===== src/rtl/interconnect_pkg.sv =====
// Shared link-level types and sizing for the inter-PE channel network.
package interconnect_pkg;

    localparam int TIA_CHANNEL_BUFFER_FIFO_DEPTH = 4;
    localparam int TIA_TAG_WIDTH                 = 3;
    localparam int TIA_WORD_WIDTH                = 32;

    typedef struct packed {
        logic [TIA_TAG_WIDTH-1:0]  tag;
        logic [TIA_WORD_WIDTH-1:0] data;
    } packet_t;

endpackage


===== src/rtl/interconnect_if.sv =====
// Link (sender -> receiver handshake) and PE input-channel interfaces.
interface link_if;
    import interconnect_pkg::*;

    logic    req;
    packet_t packet;
    logic    ack;

    modport sender   (output req, output packet, input ack);
    modport receiver (input req, input packet, output ack);
endinterface

interface input_channel_if #(
    parameter int FIFO_DEPTH = interconnect_pkg::TIA_CHANNEL_BUFFER_FIFO_DEPTH
);
    import interconnect_pkg::*;

    packet_t                     packet;
    logic                        empty;
    logic [$clog2(FIFO_DEPTH):0] count;
    logic                        dequeue;

    modport sender   (output packet, output empty, output count, input dequeue);
    modport receiver (input packet, input empty, input count, output dequeue);
endinterface


===== src/rtl/input_channel_buffer.sv =====
// Receive-side FIFO of a PE-to-PE link: acks packets from the link and presents
// the oldest one to the PE trigger logic as an input channel.
module input_channel_buffer
    import interconnect_pkg::*;
#(
    parameter int FIFO_DEPTH = TIA_CHANNEL_BUFFER_FIFO_DEPTH
) (
    input  logic                    clock,
    input  logic                    reset,
    input  logic                    enable,
    link_if.receiver                link,
    input_channel_if.sender         input_channel,
    output logic                    quiescent
);

    localparam int              PTR_W      = $clog2(FIFO_DEPTH);
    localparam logic [PTR_W:0]  FULL_COUNT = (PTR_W + 1)'(FIFO_DEPTH);

    packet_t          fifo [FIFO_DEPTH];
    logic [PTR_W-1:0] head;
    logic [PTR_W-1:0] tail;
    logic [PTR_W:0]   count;
    logic             deq_ok;
    logic             accept;

    assign deq_ok = !reset && enable && input_channel.dequeue && (count != '0);

    // A full buffer may still accept when the PE frees a slot in the same cycle.
    assign link.ack = !reset && enable && link.req && ((count != FULL_COUNT) || deq_ok);
    assign accept   = link.req && link.ack;

    assign input_channel.packet = fifo[head];
    assign input_channel.empty  = (count == '0);
    assign input_channel.count  = count;
    assign quiescent            = (count == '0);

    // NOTE: sequential state uses non-blocking assignments so every register
    // samples pre-edge values regardless of statement order.
    always_ff @(posedge clock) begin
        if (reset) begin
            head  <= '0;
            tail  <= '0;
            count <= '0;
        end else if (enable) begin
            if (accept) tail <= tail + PTR_W'(1);
            if (deq_ok) head <= head + PTR_W'(1);
            if (accept && !deq_ok)
                count <= count + (PTR_W + 1)'(1);
            else if (!accept && deq_ok)
                count <= count - (PTR_W + 1)'(1);
        end
    end

    // NOTE: storage is deliberately not reset; empty/count gate its visibility,
    // and leaving it reset-free lets it map onto plain RAM/flop arrays.
    always_ff @(posedge clock) begin
        if (accept) fifo[tail] <= link.packet;
    end

    count_bound: assert property (@(posedge clock) count <= FULL_COUNT);

    dequeue_empty: assert property (@(posedge clock) disable iff (reset)
        !(enable && input_channel.dequeue && count == '0))
        else $warning("input_channel_buffer: dequeue while empty ignored");

    packet_stable: assert property (@(posedge clock) disable iff (reset)
        (link.req && !link.ack) |=> (!link.req || $stable(link.packet)));

endmodule


===== src/flat_wrapper.sv =====
// flat-port wrapper written by rule: the top's interface ports become plain ports
module input_channel_buffer_flat import interconnect_pkg::*;
#(
    parameter int FIFO_DEPTH = TIA_CHANNEL_BUFFER_FIFO_DEPTH
)
  (clock, reset, enable, quiescent, link_req, link_packet, link_ack, input_channel_packet, input_channel_empty, input_channel_count, input_channel_dequeue);
  link_if link_i ();
  input_channel_if #(.FIFO_DEPTH(FIFO_DEPTH)) input_channel_i ();
  input  logic clock;
  input  logic reset;
  input  logic enable;
  output logic quiescent;
  input wire logic [$bits(link_i.req)-1:0] link_req;
  input wire logic [$bits(link_i.packet)-1:0] link_packet;
  output wire logic [$bits(link_i.ack)-1:0] link_ack;
  output wire logic [$bits(input_channel_i.packet)-1:0] input_channel_packet;
  output wire logic [$bits(input_channel_i.empty)-1:0] input_channel_empty;
  output wire logic [$bits(input_channel_i.count)-1:0] input_channel_count;
  input wire logic [$bits(input_channel_i.dequeue)-1:0] input_channel_dequeue;
  assign link_i.req = link_req;
  assign link_i.packet = link_packet;
  assign link_ack = link_i.ack;
  assign input_channel_packet = input_channel_i.packet;
  assign input_channel_empty = input_channel_i.empty;
  assign input_channel_count = input_channel_i.count;
  assign input_channel_i.dequeue = input_channel_dequeue;
  input_channel_buffer #(.FIFO_DEPTH(FIFO_DEPTH)) u_core (.clock(clock), .reset(reset), .enable(enable), .link(link_i), .input_channel(input_channel_i), .quiescent(quiescent));
endmodule

===== config.mk =====
export PLATFORM = ihp-sg13g2
export DESIGN_NAME = input_channel_buffer_flat
export DESIGN_NICKNAME = d
export VERILOG_FILES = /design/src/rtl/interconnect_pkg.sv /design/src/rtl/interconnect_if.sv /design/src/rtl/input_channel_buffer.sv /design/src/flat_wrapper.sv
export SDC_FILE = /design/constraint.sdc
export NUM_CORES = 1
export LEC_CHECK = 0
export ABC_AREA = 0
export BUFFER_PORTS_ARGS = -buffer_cell sg13g2_buf_2
export CELL_PAD_IN_SITES_DETAIL_PLACEMENT = 1
export CELL_PAD_IN_SITES_GLOBAL_PLACEMENT = 1
export CORE_AREA = 30 30 164 220
export CTS_CLUSTER_DIAMETER = 40
export CTS_CLUSTER_SIZE = 4
export DETAILED_ROUTE_END_ITERATION = 12
export DIE_AREA = 0 0 194 250
export PLACE_DENSITY = 0.86
export SLEW_MARGIN = 40
export SYNTH_ARGS = -nofsm -noshare
export SYNTH_HDL_FRONTEND = slang
export SYNTH_SLANG_ARGS = --single-unit

===== constraint.sdc =====
create_clock -name clock -period 1.3 [get_ports clock]
set_input_delay 0.13 -clock clock [delete_from_list [all_inputs] [get_ports clock]]
set_output_delay 0.13 -clock clock [all_outputs]
set_load 0.005 [all_outputs]

==> flow_results.org, run 1 <==
** Outcome
- The flow ran to the end, but the final reports show violations.
- Violations in the final reports :: max-fanout violations

** Global routing
- Largest net degree at the start of global routing :: 17
- Global routing finished with a remaining overflow of 0.
- Antenna violations before repair :: 0
- The number of global-route vias before repair was ~4,800.
- Global-route wire length before repair :: ~37,000 um
- For this run, the total global-route usage over all layers was measured as between 6 and 7%.

** CTS
- Source-to-sink clock delay at the later pin of the worst-skew pair :: between 0.3 and 0.4 ns
- In this run the clock root is driven by a sg13g2_buf_8.
- TritonCTS created just under 50 clock buffers.
- After clock tree synthesis, the clock-pin slew on the worst setup and hold paths is approximately 0.030 ns.
- CTS H-Tree Depth :: 5
- Clock buffer depth :: 3
- CTS tree :: built
- Counting every sink on the clock net gives approximately 150.

** Route
- For this block, the initial DRC count from the detailed router was 147.
- Metal4 wire length :: between 400 and 500 um
- Wires add up to 24,500 um.
- Detailed-routed wire length on Metal3 :: roughly 9600 um
- Total vias in the final route :: 4,161
- Detail Route Antenna Nets :: 0
- Vias per std cell :: 5.65
- WL/cell :: 33.2 um
- Iteration count of the initial detailed-routing pass :: 4
- Number of design rule violations left after detail routing :: 0
- For this block, wires on Metal2 add up to around 14,000 um.

** Hold path
- Worst hold-check path type :: input port to flip-flop
- Number of cells traversed by the worst hold path :: 4
- The worst hold path begins at input_channel_dequeue.
- For hold timing, the worst endpoint is u_core.input_channel.count[2]$_SDFFE_PP0P_.

** Pwr
- In this run the static leakage power is ~620 nW.
- Part of the power in the clock network :: between 30% and 40%
- Peak VDD IR :: just over 9000 uV
- The internal power of the cells totals 11.9 mW.
- Summed over all nets, the switching power comes to ~2.4 mW.
- Combinational cell fraction of total power :: under 10%
- Pwr/cell area :: approximately 860 nW/um2
- Sequential group share of total power :: a little over half
- Share of total power consumed by net switching :: about 17%

** Floorplan
- Once the floorplan was initialized, standard cells occupied roughly half of the core.
- Number of well-tap cells placed :: 0
- The floorplan step defined a die boundary enclosing just under 50,000 um2.
- Floorplan die height :: between 200 and 300 um
- Site Rows :: 50
- Total core area :: ~25,000 um2
- around 80 I/O pins were placed.
- The floorplan step set the die width to 194 um.

** Timing
- Max Clock Freq :: 789 MHz
- Normalized max-slew margin :: 91.0%
- Setup repair after global routing could not meet its margin everywhere.
- Pins over their slew limit :: 0
- Number of failing setup endpoints in the final timing report :: 0
- Max-fanout violation count :: 1
- Worst hold slack across all endpoints :: 0.0755 ns
- The number of hold-slack violations in the final timing report is 0.
- Clock skew on the completed layout was measured at 0.00786 ns.
- The worst path in the final design needs a cycle of about 1.3 ns, including I/O delays and setup.
- At the pin with the least slew margin, the transition time is 0.226 ns.
- Share of the clock period used by the worst path :: a little over nine tenths

** Synth
- Yosys attributes the largest share of cell area to sg13g2_dfrbpq_1 58%, sg13g2_mux2_1 12%, sg13g2_mux4_1 11%, sg13g2_mux2_2 9.4%, sg13g2_buf_16 4.3%.
- Averaged over all synthesized cells, the footprint is 31.6 um2.
- The biggest area contributor in the post-synthesis netlist is sg13g2_dfrbpq_1.
- The share of synthesized area in the top cell type comes to between 50% and 60%.
- The synthesized netlist occupies a cell area of around 13,000 um2.
- Sequential fraction of the synthesis area :: between 50% and 60%
- Count of state elements after synthesis :: roughly 150
- Synthesis handed over a netlist of between 300 and 400 instances.
- The number of different library cells used by synthesis comes to 29.
- Post-synth top flop :: sg13g2_dfrbpq_1
- Warnings, synthesis :: 1

** Setup path
- Data arrives at the worst endpoint at roughly 1.1 ns.
- The critical path goes through buf_8 -> buf_1 -> mux4_1 -> buf_2.
- Nature of the critical path startpoint :: flip-flop
- Worst EP required :: 1.17 ns
- Reg2Reg Capture Point :: u_core.fifo[2][18]$_DFFE_PP_
- The slowest stage of the critical path is the sg13g2_mux4_1 cell.
- Measured in cells, the most critical reg-to-reg path has a length of 7.
- CP Max Fanout :: 4
- Worst setup slack for register-to-register paths :: approximately 0.070 ns
- The worst setup path is captured at an output port.
- The worst register-to-register path begins at u_core.input_channel.count[2]$_SDFFE_PP0P_.
- Critical path class :: flip-flop to output port
- For this run, the slowest stage of the critical path takes 0.26 ns.

** Layout
- After filler insertion, the fill cell instance count of the layout stands at 1,309.
- Final Util :: about two thirds
- Cells with a size suffix above 1 make up between 30% and 40% of the layout.
- 0 antenna diodes ended up in the layout.
- In the layout the commonest cells are 149 x sg13g2_tiehi, 147 x sg13g2_dfrbpq_1, 85 x sg13g2_buf_2, 83 x sg13g2_mux2_1, 59 x sg13g2_mux2_2.
- Final standard cell count with taps included and fillers excluded :: 736
- After routing the design area is ~17,000 um2.
- Layout area overhead :: 32.4%
- Most common library cell in the layout ignoring fill and taps :: sg13g2_tiehi
- Net count, final :: around 770

** Place
- Placed cell area :: approximately 14,000 um2
- At the end of routability-driven placement, the weighted congestion stood at between 0.5 and 0.6.
- Port buffering added 80 buffers.
- Counting tap cells, the placed design contains a total of about 640 instances.
- After legalization and detailed placement, the total HPWL measured between 15,000 and 20,000 um.

** Run
- Number of max-cap violations :: 0
==> stage by stage <==
stage	setup slack, ns	setup TNS, ns	power [mW]
floorplan	0.172	0	8.42
detailed placement	-0.00829	-0.0414	8.97
global route	-0.0407	-0.323	14.8
finish	0.0331	0	14.3
CTS	0.00354	0	14.4
global placement	0.0224	0	8.88
==> worst max-delay path: cells and delay by family, from the launching register on <==
kind	cells	cell delay (ns)
buffers and inverters	3	0.29
multiplexers	1	0.26
flip-flops	1	0.21
==> routing by layer <==
metal	vias up	global-route usage (%)	part of all wire, %
Metal5	-	0	0
Metal4	0	0	1.8
Metal3	42	9.62	39
Metal2	1954	19.4	59
Metal1	2165	-	-
==> flip-flops by register name, summed over array words and instances, names as in the netlist, named ones only <==
register / cells
u_core.fifo: 140
u_core.head: 2
u_core.tail: 2
u_core.input_channel.count: 3
==> area by class of cell <==
cell class                      instances  area (um2)  area share [%]
Tie cell                              149        1080            6.50
Sequential cell                       149        7300            43.9
Inverter                                6        32.7           0.196
Clock buffer                           49        1500            9.05
Multi-Input combinational cell        213        4440            26.7
Timing Repair Buffer                  159        2200            13.2
Clock inverter                         11        59.9           0.360
==> worst max-delay path by stage <==
stage | startpoint | end | cells past startpoint
after floorplan | u_core.input_channel.count[0]$_SDFFE_PP0P_ | u_core.fifo[3][10]$_DFFE_PP_ | 8
after global placement | enable | u_core.fifo[2][5]$_DFFE_PP_ | 7
after detailed placement | link_req | u_core.fifo[2][29]$_DFFE_PP_ | 7
after CTS | flip-flop | input_channel_packet[17] | 4
after global routing | flip-flop | input_channel_packet[32] | 4
final | flip-flop | input_channel_packet[25] | 4
==> power groups by stage <==
| stage | clock [mW] | combinational [mW] | sequential, mW |
|---|---|---|---|
| 6_report | 5.29 | 1.42 | 7.61 |
| 5_1_grt | 5.57 | 1.55 | 7.67 |
| 3_3_place_gp | 0 | 1.28 | 7.60 |
| 4_1_cts | 5.33 | 1.42 | 7.61 |
| 2_1_floorplan | 0 | 0.904 | 7.51 |
| 3_5_place_dp | 0 | 1.32 | 7.65 |
==> cell usage after synthesis (2+ instances only) <==
cell             number
sg13g2_xnor2_1        3
sg13g2_nor2_1         9
sg13g2_mux2_2        59
sg13g2_mux4_1        35
sg13g2_mux2_1        83
sg13g2_nor3_1         2
sg13g2_buf_16        12
sg13g2_nand3b_1       2
sg13g2_buf_8          6
sg13g2_nor4_2         4
sg13g2_dfrbpq_1     149
sg13g2_buf_1          6
sg13g2_buf_2          4
sg13g2_inv_1          6
sg13g2_a21oi_1        4
==> timing repair <==
item | in CTS | in global routing
endpoints found under the hold margin | 131 | 0
hold buffers | 35 | 0
setup endpoints to repair | 32 | 33
setup buffers | 1 | 1
resized for setup | 11 | 6
pin swaps | 1 | 0
==> kinds of logic after synthesis <==
group / count (synthesis) / synth area share (%)
AOI/OAI and AO/OA: 6 / 0.462
other: 1 / 0.0578
and+or+nand+nor: 27 / 2.56
xor gates and xnor gates: 3 / 0.347
buffers and inverters: 35 / 6.47
muxes: 177 / 32.0
DFF: 149 / 58.1
(Power assumes the default switching activity.)
==> inputs of run 2 (changes only) <==
- ABC_AREA: 0 -> 1
- CORE_AREA: 30 30 164 220 -> 30 30 172 231
- DIE_AREA: 0 0 194 250 -> 0 0 202 261
==> run 2 against run 1 <==
The flow finishes with violations (max-fanout violations, negative setup slack). Hold slack lost 0.055 ns. Sequential power shrank 7.0%. Register-to-register slack lost 0.03 ns. Clock power grew 0.8%. Synthesized area grew 3.4%. Die area grew 8.7%. Critical path type unchanged. Largest cell class unchanged.
==> flow_results.org, run 2 <==
** Outcome
- The flow ran to the end, but the final reports show violations.
- The checks that failed: max-fanout violations, negative setup slack.

** Hold path
- Launch point of the worst hold path :: link_packet[22]
- In this run the worst hold path is classified as input port to flip-flop.
- Worst-case hold path end point :: u_core.fifo[1][22]$_DFFE_PP_
- Number of cells traversed by the worst hold path :: 3 (-1)

** Floorplan
- The floorplan die width is 202 um (+4.1%).
- The row count is 53 (+6.0%).
- Starting density of the core :: 45.8% (-4.0 points)
- Number of well-tap cells placed :: 0 (unchanged)
- The die span in y came to 261 um (+4.4%).
- The floorplan core area was 28,400 um2 (+12%).
- Overall die area :: 52,700 um2 (+8.7%)
- The number of top-level pins came to 81 (unchanged).

** Route
- Detail Route Antenna Nets :: 0 (unchanged)
- The total length of routed wires was 31,000 um (+27%).
- The Metal2 layer wirelength in the final routing was 18,300 um (+26%).
- The via count normalized by instance count came to 5.67 (+0.30%).
- The mean routed wirelength per cell is 27.9 um (-16%).
- The length of routed Metal4 wiring came to 1020 um (+130%).
- The final routed DRC violation total is 0 (unchanged).
- The initial detailed-routing violation count came to 333 (+130%).
- Detailed-routed wire length on Metal3 :: 11,700 um (+22%)
- The number of search-and-repair iterations in the first detailed-routing pass is 4 (unchanged).
- Total vias in the final route :: 6,294 (+51%)

** CTS
- The clock sink total was 149 (unchanged).
- The total CTS buffers is 49 (unchanged).
- CTS tree :: built
- CTS H-Tree Depth :: 5 (unchanged)
- Clock transition time at the flip-flop clock pins of the worst setup and hold paths :: 0.03 ns (about the same)
- The worst-skew pair later-pin latency was 0.37 ns (about the same).
- Root Driver :: sg13g2_buf_8
- The maximum buffer depth of the clock tree is 3 (unchanged).

** Pwr
- The peak supply drop is 10,700 uV (+15%).
- Overall power of the completed layout :: 13.4 mW (-6.2%)
- The power per unit of standard cell area is 774 nW/um2 (-10%).
- The total leakage power came to 698 nW (+12%).

** Synth
- Counting instances in the post-synthesis netlist gives the leading cell types as 212 x sg13g2_nand2_1, 149 x sg13g2_dfrbpq_1, 140 x sg13g2_o21ai_1.
- The part of the Yosys area used for sequential elements came to 56.2% (-1.9 points).
- The most used flip-flop cell after synthesis is sg13g2_dfrbpq_1.
- Among all cell types in the netlist, the one instantiated most often is sg13g2_nand2_1.
- Count of state elements after synthesis :: 149 (unchanged)
- Distinct cell type count of the synthesized netlist :: 24 (-17%)
- The biggest area contributor in the post-synthesis netlist is sg13g2_dfrbpq_1.
- Warnings, synthesis :: 1 (unchanged)
- Mean instance size in the synthesized netlist :: 17.1 um2 (-46%)
- Most area-consuming cells after synthesis :: sg13g2_dfrbpq_1 56%, sg13g2_nand2_1 12%, sg13g2_o21ai_1 9.8%, sg13g2_buf_16 5.6%, sg13g2_a21oi_1 4.9%
- The mapped cell area was 13,000 um2 (+3.4%).
- Gate count of the mapped netlist :: 759 (+91%)
- The area share of the largest cell type after synthesis came to 56.2% (-1.9 points).

** Global routing
- Global-route wire length before repair :: 45,100 um (+22%)
- The number of global-route vias before repair is 6,515 (+35%).
- Antenna violations before repair :: 0 (unchanged)
- The pin count of the biggest net entering global routing is 17 (unchanged).
- Overflow left after global routing :: 0 (unchanged)
- All-Layer GR Usage :: 7.37% (+0.39 points)

** Timing
- The transition time at the pin with the least slew margin came to 0.194 ns (-0.0317 ns).
- Least setup slack across all paths after layout :: -0.0444 ns (-0.0774 ns)
- Worst hold slack across all endpoints :: 0.0204 ns (-0.0551 ns)
- Setup repair after global routing missed its margin :: yes
- Normalized max-slew margin :: 92.3% (+1.3 points)
- The max-fanout violation count came to 1 (unchanged).
- The total count of max-transition violations in the final report is 0 (unchanged).
- The post-route clock period utilization was 103% (+6.0 points).
- Final Hold Violating Endpoints :: 0 (unchanged)
- Sum of negative setup slack :: -0.134 ns (-0.134 ns)
- The setup violation total in the final timing report is 8 (+8).
- Skew final :: 0.0119 ns (+0.00401 ns)
- The minimum period implied by the final worst setup slack came to 1.34 ns (+0.0774 ns).
- The maximum clock rate came to 744 MHz (-5.8%).

** Layout
- The number of flip-flops in the largest register came to 140 (unchanged).
- The fraction of final layout cells sized beyond drive strength 1 came to 25.0% (-7.0 points).
- The end-of-flow core utilization came to 61.2% (-4.7 points).
- The antenna diode instance count was 0 (unchanged).
- The register with the most flip-flops in the final layout is u_core.fifo.
- Compared with the post-synthesis result, the final layout area differs by 33.7%.
- Registers with the highest flip-flop counts :: u_core.fifo: 140 flops, u_core.input_channel.count: 3 flops
- The library cells used most frequently in the layout, excluding fill and tap cells, are 184 x sg13g2_nand2_1, 149 x sg13g2_tiehi, 146 x sg13g2_dfrbpq_1, 140 x sg13g2_o21ai_1, 105 x sg13g2_buf_2.
- The combined area of the multi-input logic cells came to 4530 um2 (+1.9%).
- Filler Cell Count :: 1,822 (+39%)
- Total area of sequential cells :: 7300 um2 (about the same)
- Most common library cell in the layout ignoring fill and taps :: sg13g2_nand2_1
- Net count, final :: 1,141 (+49%)

** Place
- The number of I/O port buffers is 80 (unchanged).
- DP Worst Slack :: 0.0274 ns (+0.0357 ns)
- Weighted congestion at the end of routability-driven global placement :: 0.508 (-1.3%)
- The post-DP HPWL is 20,400 um (+19%).

** Setup path
- The number of cells traversed by the worst register-to-register path was 10 (+3).
- Critical path class :: flip-flop to output port
- In this run the critical register-to-register path is captured at u_core.fifo[1][13]$_DFFE_PP_.
- Critical Path Sink Type :: output port
- The setup slack of the most critical reg-to-reg path came to 0.04 ns (-0.03 ns).
- The critical path required time came to 1.17 ns (about the same).
- The largest fanout on the critical path came to 7 (+3).
- The arrival time reported for the critical path endpoint was 1.21 ns (+0.07 ns).
- R2R Path Start :: u_core.input_channel.count[1]$_SDFFE_PP0P_
- Nature of the critical path startpoint :: flip-flop

** Run
- The max-cap violation count is 0 (unchanged).
run 2: per-layer routing:
metal	track usage, %	share of wire [%]	vias to the layer above
Metal3	10.1	38	135
Metal4	0.0994	3.3	0
Metal1	-	-	3196
Metal2	20.5	59	2963
Metal5	0	0	-
run 2: through the flow:
| step | std cells | instance area (um2) |
|---|---|---|
| after floorplan | 907 | 14100 |
| after global placement | 1022 | 14400 |
| after detailed placement | 1023 | 14400 |
| after CTS | 1102 | 16500 |
| after global routing | 1110 | 17400 |
| final | 1110 | 17400 |
run 2: cell families (layout without fill, tap and decap cells):
kind of cell | Yosys count | in the layout | synth area share, %
other | 1 | 149 | 0.0559
flip-flops | 149 | 149 | 56.2
buffers and inverters | 105 | 308 | 10.9
AO/OA/AOI/OAI | 245 | 245 | 17.6
AND/OR/NAND/NOR | 259 | 259 | 15.2
run 2: worst max-delay path, cell delays in order (launching register included):
cell	delay, ns
sg13g2_dfrbpq_2	0.28
sg13g2_buf_8	0.14
sg13g2_buf_8	0.08
sg13g2_a21oi_2	0.05
sg13g2_a22oi_1	0.17
sg13g2_buf_2	0.13
run 2: worst max path at each step:
stage	to	startpoint	slack, ns
4_1_cts	input_channel_packet[13]	flip-flop	-0.03
2_1_floorplan	u_core.fifo[3][23]$_DFFE_PP_	u_core.input_channel.count[0]$_SDFFE_PP0P_	0.33
5_1_grt	input_channel_packet[18]	flip-flop	-0.12
6_report	input_channel_packet[32]	flip-flop	-0.04
3_3_place_gp	u_core.fifo[0][14]$_DFFE_PP_	reset	0.11
3_5_place_dp	u_core.fifo[1][1]$_DFFE_PP_	reset	0.03
run 2: layout make-up:
cell class / instances / share of cell area [%]
sequential: 149 / 42.1
multi-input combinational: 504 / 26.1
timing repair buffer: 199 / 14.9
clock buffer: 49 / 8.67
tie: 149 / 6.23
inverter: 49 / 1.72
clock inverter: 11 / 0.345
run 2: power by group:
group	internal (mW)	switching, mW
logic	0.473	0.549
registers	6.87	0.210
clock network	3.67	1.66
total	11.0	2.42
run 2: what timing repair did:
action                                 in CTS  in global routing
hold buffers                               16                  2
gates resized for setup                    43                114
setup buffers                               3                  6
pin swaps                                   8                 27
endpoints found under the hold margin      45                  4
setup endpoints to repair                  35                129
==> inputs of run 3 (changes only) <==
- CORE_AREA: 30 30 172 231 -> 18 18 160 219
- DIE_AREA: 0 0 202 261 -> 0 0 178 237
- MAX_ROUTING_LAYER: not set -> Metal4
==> run 3 against run 2 <==
The run ends with max-fanout violations unresolved. Setup slack improved by 0.057 ns. Clock power increased by 1%. Total power increased by 0.81%. Count of clock-buffer cells in the layout unchanged. Combinational power increased by 4%. Routed wire length increased by 6.5%. Hold slack got worse by 0.010 ns. Critical path type is now input port to flip-flop. Critical endpoint is now u_core.fifo[0][2]$_DFFE_PP_. Largest cell class unchanged. Largest power group unchanged.
==> flow_results.org, run 3 (synthesized netlist as in run 2, its figures left out) <==
** Outcome
- The run finished, with violations left.
- The checks that failed: max-fanout violations.

** Setup path
- Worst EP required :: 1.51 ns (+0.34 ns)
- Delay-heaviest family, CP :: buffers and inverters
- Cell-by-cell listing of the critical path :: dlygate4sd3_1 -> buf_2 -> inv_8 -> nand3_1 -> inv_2 -> nand2_2 -> nor2_2 -> nand2_2 -> buf_4 -> buf_2 -> o21ai_1
- The arrival time reported for the critical path endpoint came to 1.50 ns (+0.29 ns).
- The buffer and inverter count on the worst path is 6 (+3).
- The largest fanout on the critical path was 7 (unchanged).
- Critical Path Sink Type :: flip-flop
- The setup path with the least slack is of type input port to flip-flop.
- Nature of the critical path startpoint :: input port
- Master of the slowest instance on the critical path :: sg13g2_dlygate4sd3_1
- The delay contributed by the slowest stage of the critical path was 0.36 ns (+0.08 ns).

** Timing
- The smallest setup slack after layout is 0.0124 ns (+0.0568 ns).
- Worst hold slack across all endpoints :: 0.0104 ns (-0.0100 ns)
- The final clock skew is 0.0191 ns (+0.00724 ns).
- The total count of max-transition violations in the final report was 0 (unchanged).
- The max-fanout violation count is 1 (unchanged).
- Sum of negative setup slack :: 0 ns (+0.134 ns)
- The minimum period implied by the final worst setup slack is 1.29 ns (-0.0568 ns).
- Number of failing setup endpoints in the final timing report :: 0 (-8)
- The transition time at the pin with the least slew margin was 0.205 ns (+0.0111 ns).
- Final Hold Violating Endpoints :: 0 (unchanged)
- Normalized max-slew margin :: 91.8% (-0.44 points)
- The post-route clock period utilization came to 99.0% (-4.4 points).
- Max Clock Freq :: 777 MHz (+4.4%)
- Setup repair after global routing could not meet its margin everywhere.

** Layout
- Highest-count cells in the layout ignoring fill and taps :: 171 x sg13g2_nand2_1, 149 x sg13g2_tiehi, 147 x sg13g2_dfrbpq_1, 140 x sg13g2_o21ai_1, 108 x sg13g2_buf_2
- Share of cells above drive strength 1 :: 25.1% (+0.067 points)
- The number of nets in the finished design is 1,146 (+0.44%).
- Total inserted antenna cells :: 0 (unchanged)
- Compared with the post-synthesis result, the final layout area differs by 34.7%.
- Largest register FFs :: 140 (unchanged)
- Final standard cell count with taps included and fillers excluded :: 1,115 (+0.45%)
- Fin area :: 17,500 um2 (+0.75%)
- Leaving out fill and tap cells, the most frequent cell in the layout is sg13g2_nand2_1.
- The end-of-flow core utilization was 62.8% (+1.6 points).
- Largest register by flop count :: u_core.fifo
- In the final layout, the registers with the most flip-flops are u_core.fifo: 140 flops, u_core.input_channel.count: 3 flops.

** Floorplan
- The initial standard-cell utilization of the core is 46.7% (+0.88 points).
- Floorplan die height :: 237 um (-9.2%)
- Number of well-tap cells placed :: 0 (unchanged)
- Boundary Pins :: 81 (unchanged)
- Width of the die :: 178 um (-12%)
- Total core area :: 27,800 um2 (-1.9%)
- Site Rows :: 52 (-1.9%)
- Overall die area :: 42,200 um2 (-20%)

** Global routing
- Global-route wire length before repair :: 44,900 um (-0.43%)
- Overflow left after global routing :: 0 (unchanged)
- Antenna violations before repair :: 0 (unchanged)
- Largest net degree at the start of global routing :: 17 (unchanged)
- The number of global-route vias before repair is 6,535 (+0.31%).
- The global router's overall resource usage came to 12.9% (+5.5 points).

** CTS
- The maximum buffer depth of the clock tree came to 3 (unchanged).
- Root Driver :: sg13g2_buf_8
- Number of sinks on the clock net :: 149 (unchanged)
- Source-to-sink clock delay at the later pin of the worst-skew pair :: 0.38 ns (about the same)
- The CTS H-tree depth is 5 (unchanged).
- Total CTS buffers :: 49 (unchanged)
- The clock slew at the register clock pins of the worst setup and hold paths came to 0.03 ns (about the same).
- CTS tree :: built

** Place
- The final estimated routing congestion in global placement came to 0.650 (+28%).
- The placed instance area was 14,400 um2 (-0.15%).
- The post-DP HPWL is 19,400 um (-5.0%).
- The number of I/O port buffers is 80 (unchanged).
- The worst setup slack after placement is 0.0485 ns (+0.0210 ns).
- Cell count after placement :: 1,024 (+0.098%)

** Route
- DRT Wirelength :: 33,000 um (+6.5%)
- The number of search-and-repair iterations in the first detailed-routing pass was 5 (+1).
- The via count normalized by instance count came to 5.97 (+5.3%).
- The mean routed wirelength per cell was 29.6 um (+6.1%).
- The number of antenna-violating nets in the routed design is 0 (unchanged).
- Initial drt markers :: 536 (+61%)
- The final routed DRC violation total was 0 (unchanged).
- Total vias in the final route :: 6,657 (+5.8%)

** Hold path
- The tightest min-delay check is of the input port to flip-flop type.

** Pwr
- The total power after layout came to 13.5 mW (+0.81%).
- The total leakage power came to 660 nW (-5.4%).
- Pwr/cell area :: 774 nW/um2 (about the same)
- Peak VDD IR :: 23,600 uV (+120%)

** Run
- Number of max-cap violations :: 0 (unchanged)
run 3: cell count changes in the layout (fill, tap and decap cells not counted), sizes merged:
cell         before  now
buf             230  239
dlygate4sd3      18   14
run 3: power breakdown:
part / switching [mW] / internal [mW]
clock network: 1.72 / 3.67
registers: 0.223 / 6.86
logic: 0.581 / 0.478
total: 2.52 / 11.0
run 3: metal layers:
metal	routed length, um	vias to the layer above	part of all wire, %	global-route usage, %
Metal1	-	3202	-	-
Metal2	19400	3204	59	26.6
Metal3	11500	251	35	12.0
Metal4	2060	0	6.2	0.374
Metal5	0	-	0	-
run 3: worst reg2reg max path: cells and delay by family (launching register included):
kind / cells / stage delay [ns]
AOI/OAI and AO/OA: 1 / 0.15
buffers and inverters: 4 / 0.34
DFF: 1 / 0.20
and+or+nand+nor: 5 / 0.40
run 3: worst paths after layout:
kind / cells after the start / from / slack (ns) / endpoint
min: 3 / link_packet[27] / 0.01 / u_core.fifo[1][27]$_DFFE_PP_
max reg2reg: 10 / u_core.input_channel.count[1]$_SDFFE_PP0P_ / 0.04 / u_core.fifo[0][2]$_DFFE_PP_
min reg2reg: 2 / u_core.fifo[0][15]$_DFFE_PP_ / 0.29 / u_core.fifo[0][15]$_DFFE_PP_
max: 11 / reset / 0.01 / u_core.fifo[0][2]$_DFFE_PP_
run 3: what timing repair did:
action,CTS,global route
endpoints found under the hold margin,42,1
setup buffers,5,12
gates resized for setup,78,94
endpoints found under the setup margin,35,70
hold buffers,13,1
pin swaps,17,24
run 3: final cells by class:
cell class	instances	area (um2)
clock buffer	49	1500
timing repair buffer	204	2720
inverter	49	323
tie	149	1080
fill	1777	10300
multi-input combinational	504	4500
sequential	149	7300
clock inverter	11	59.9
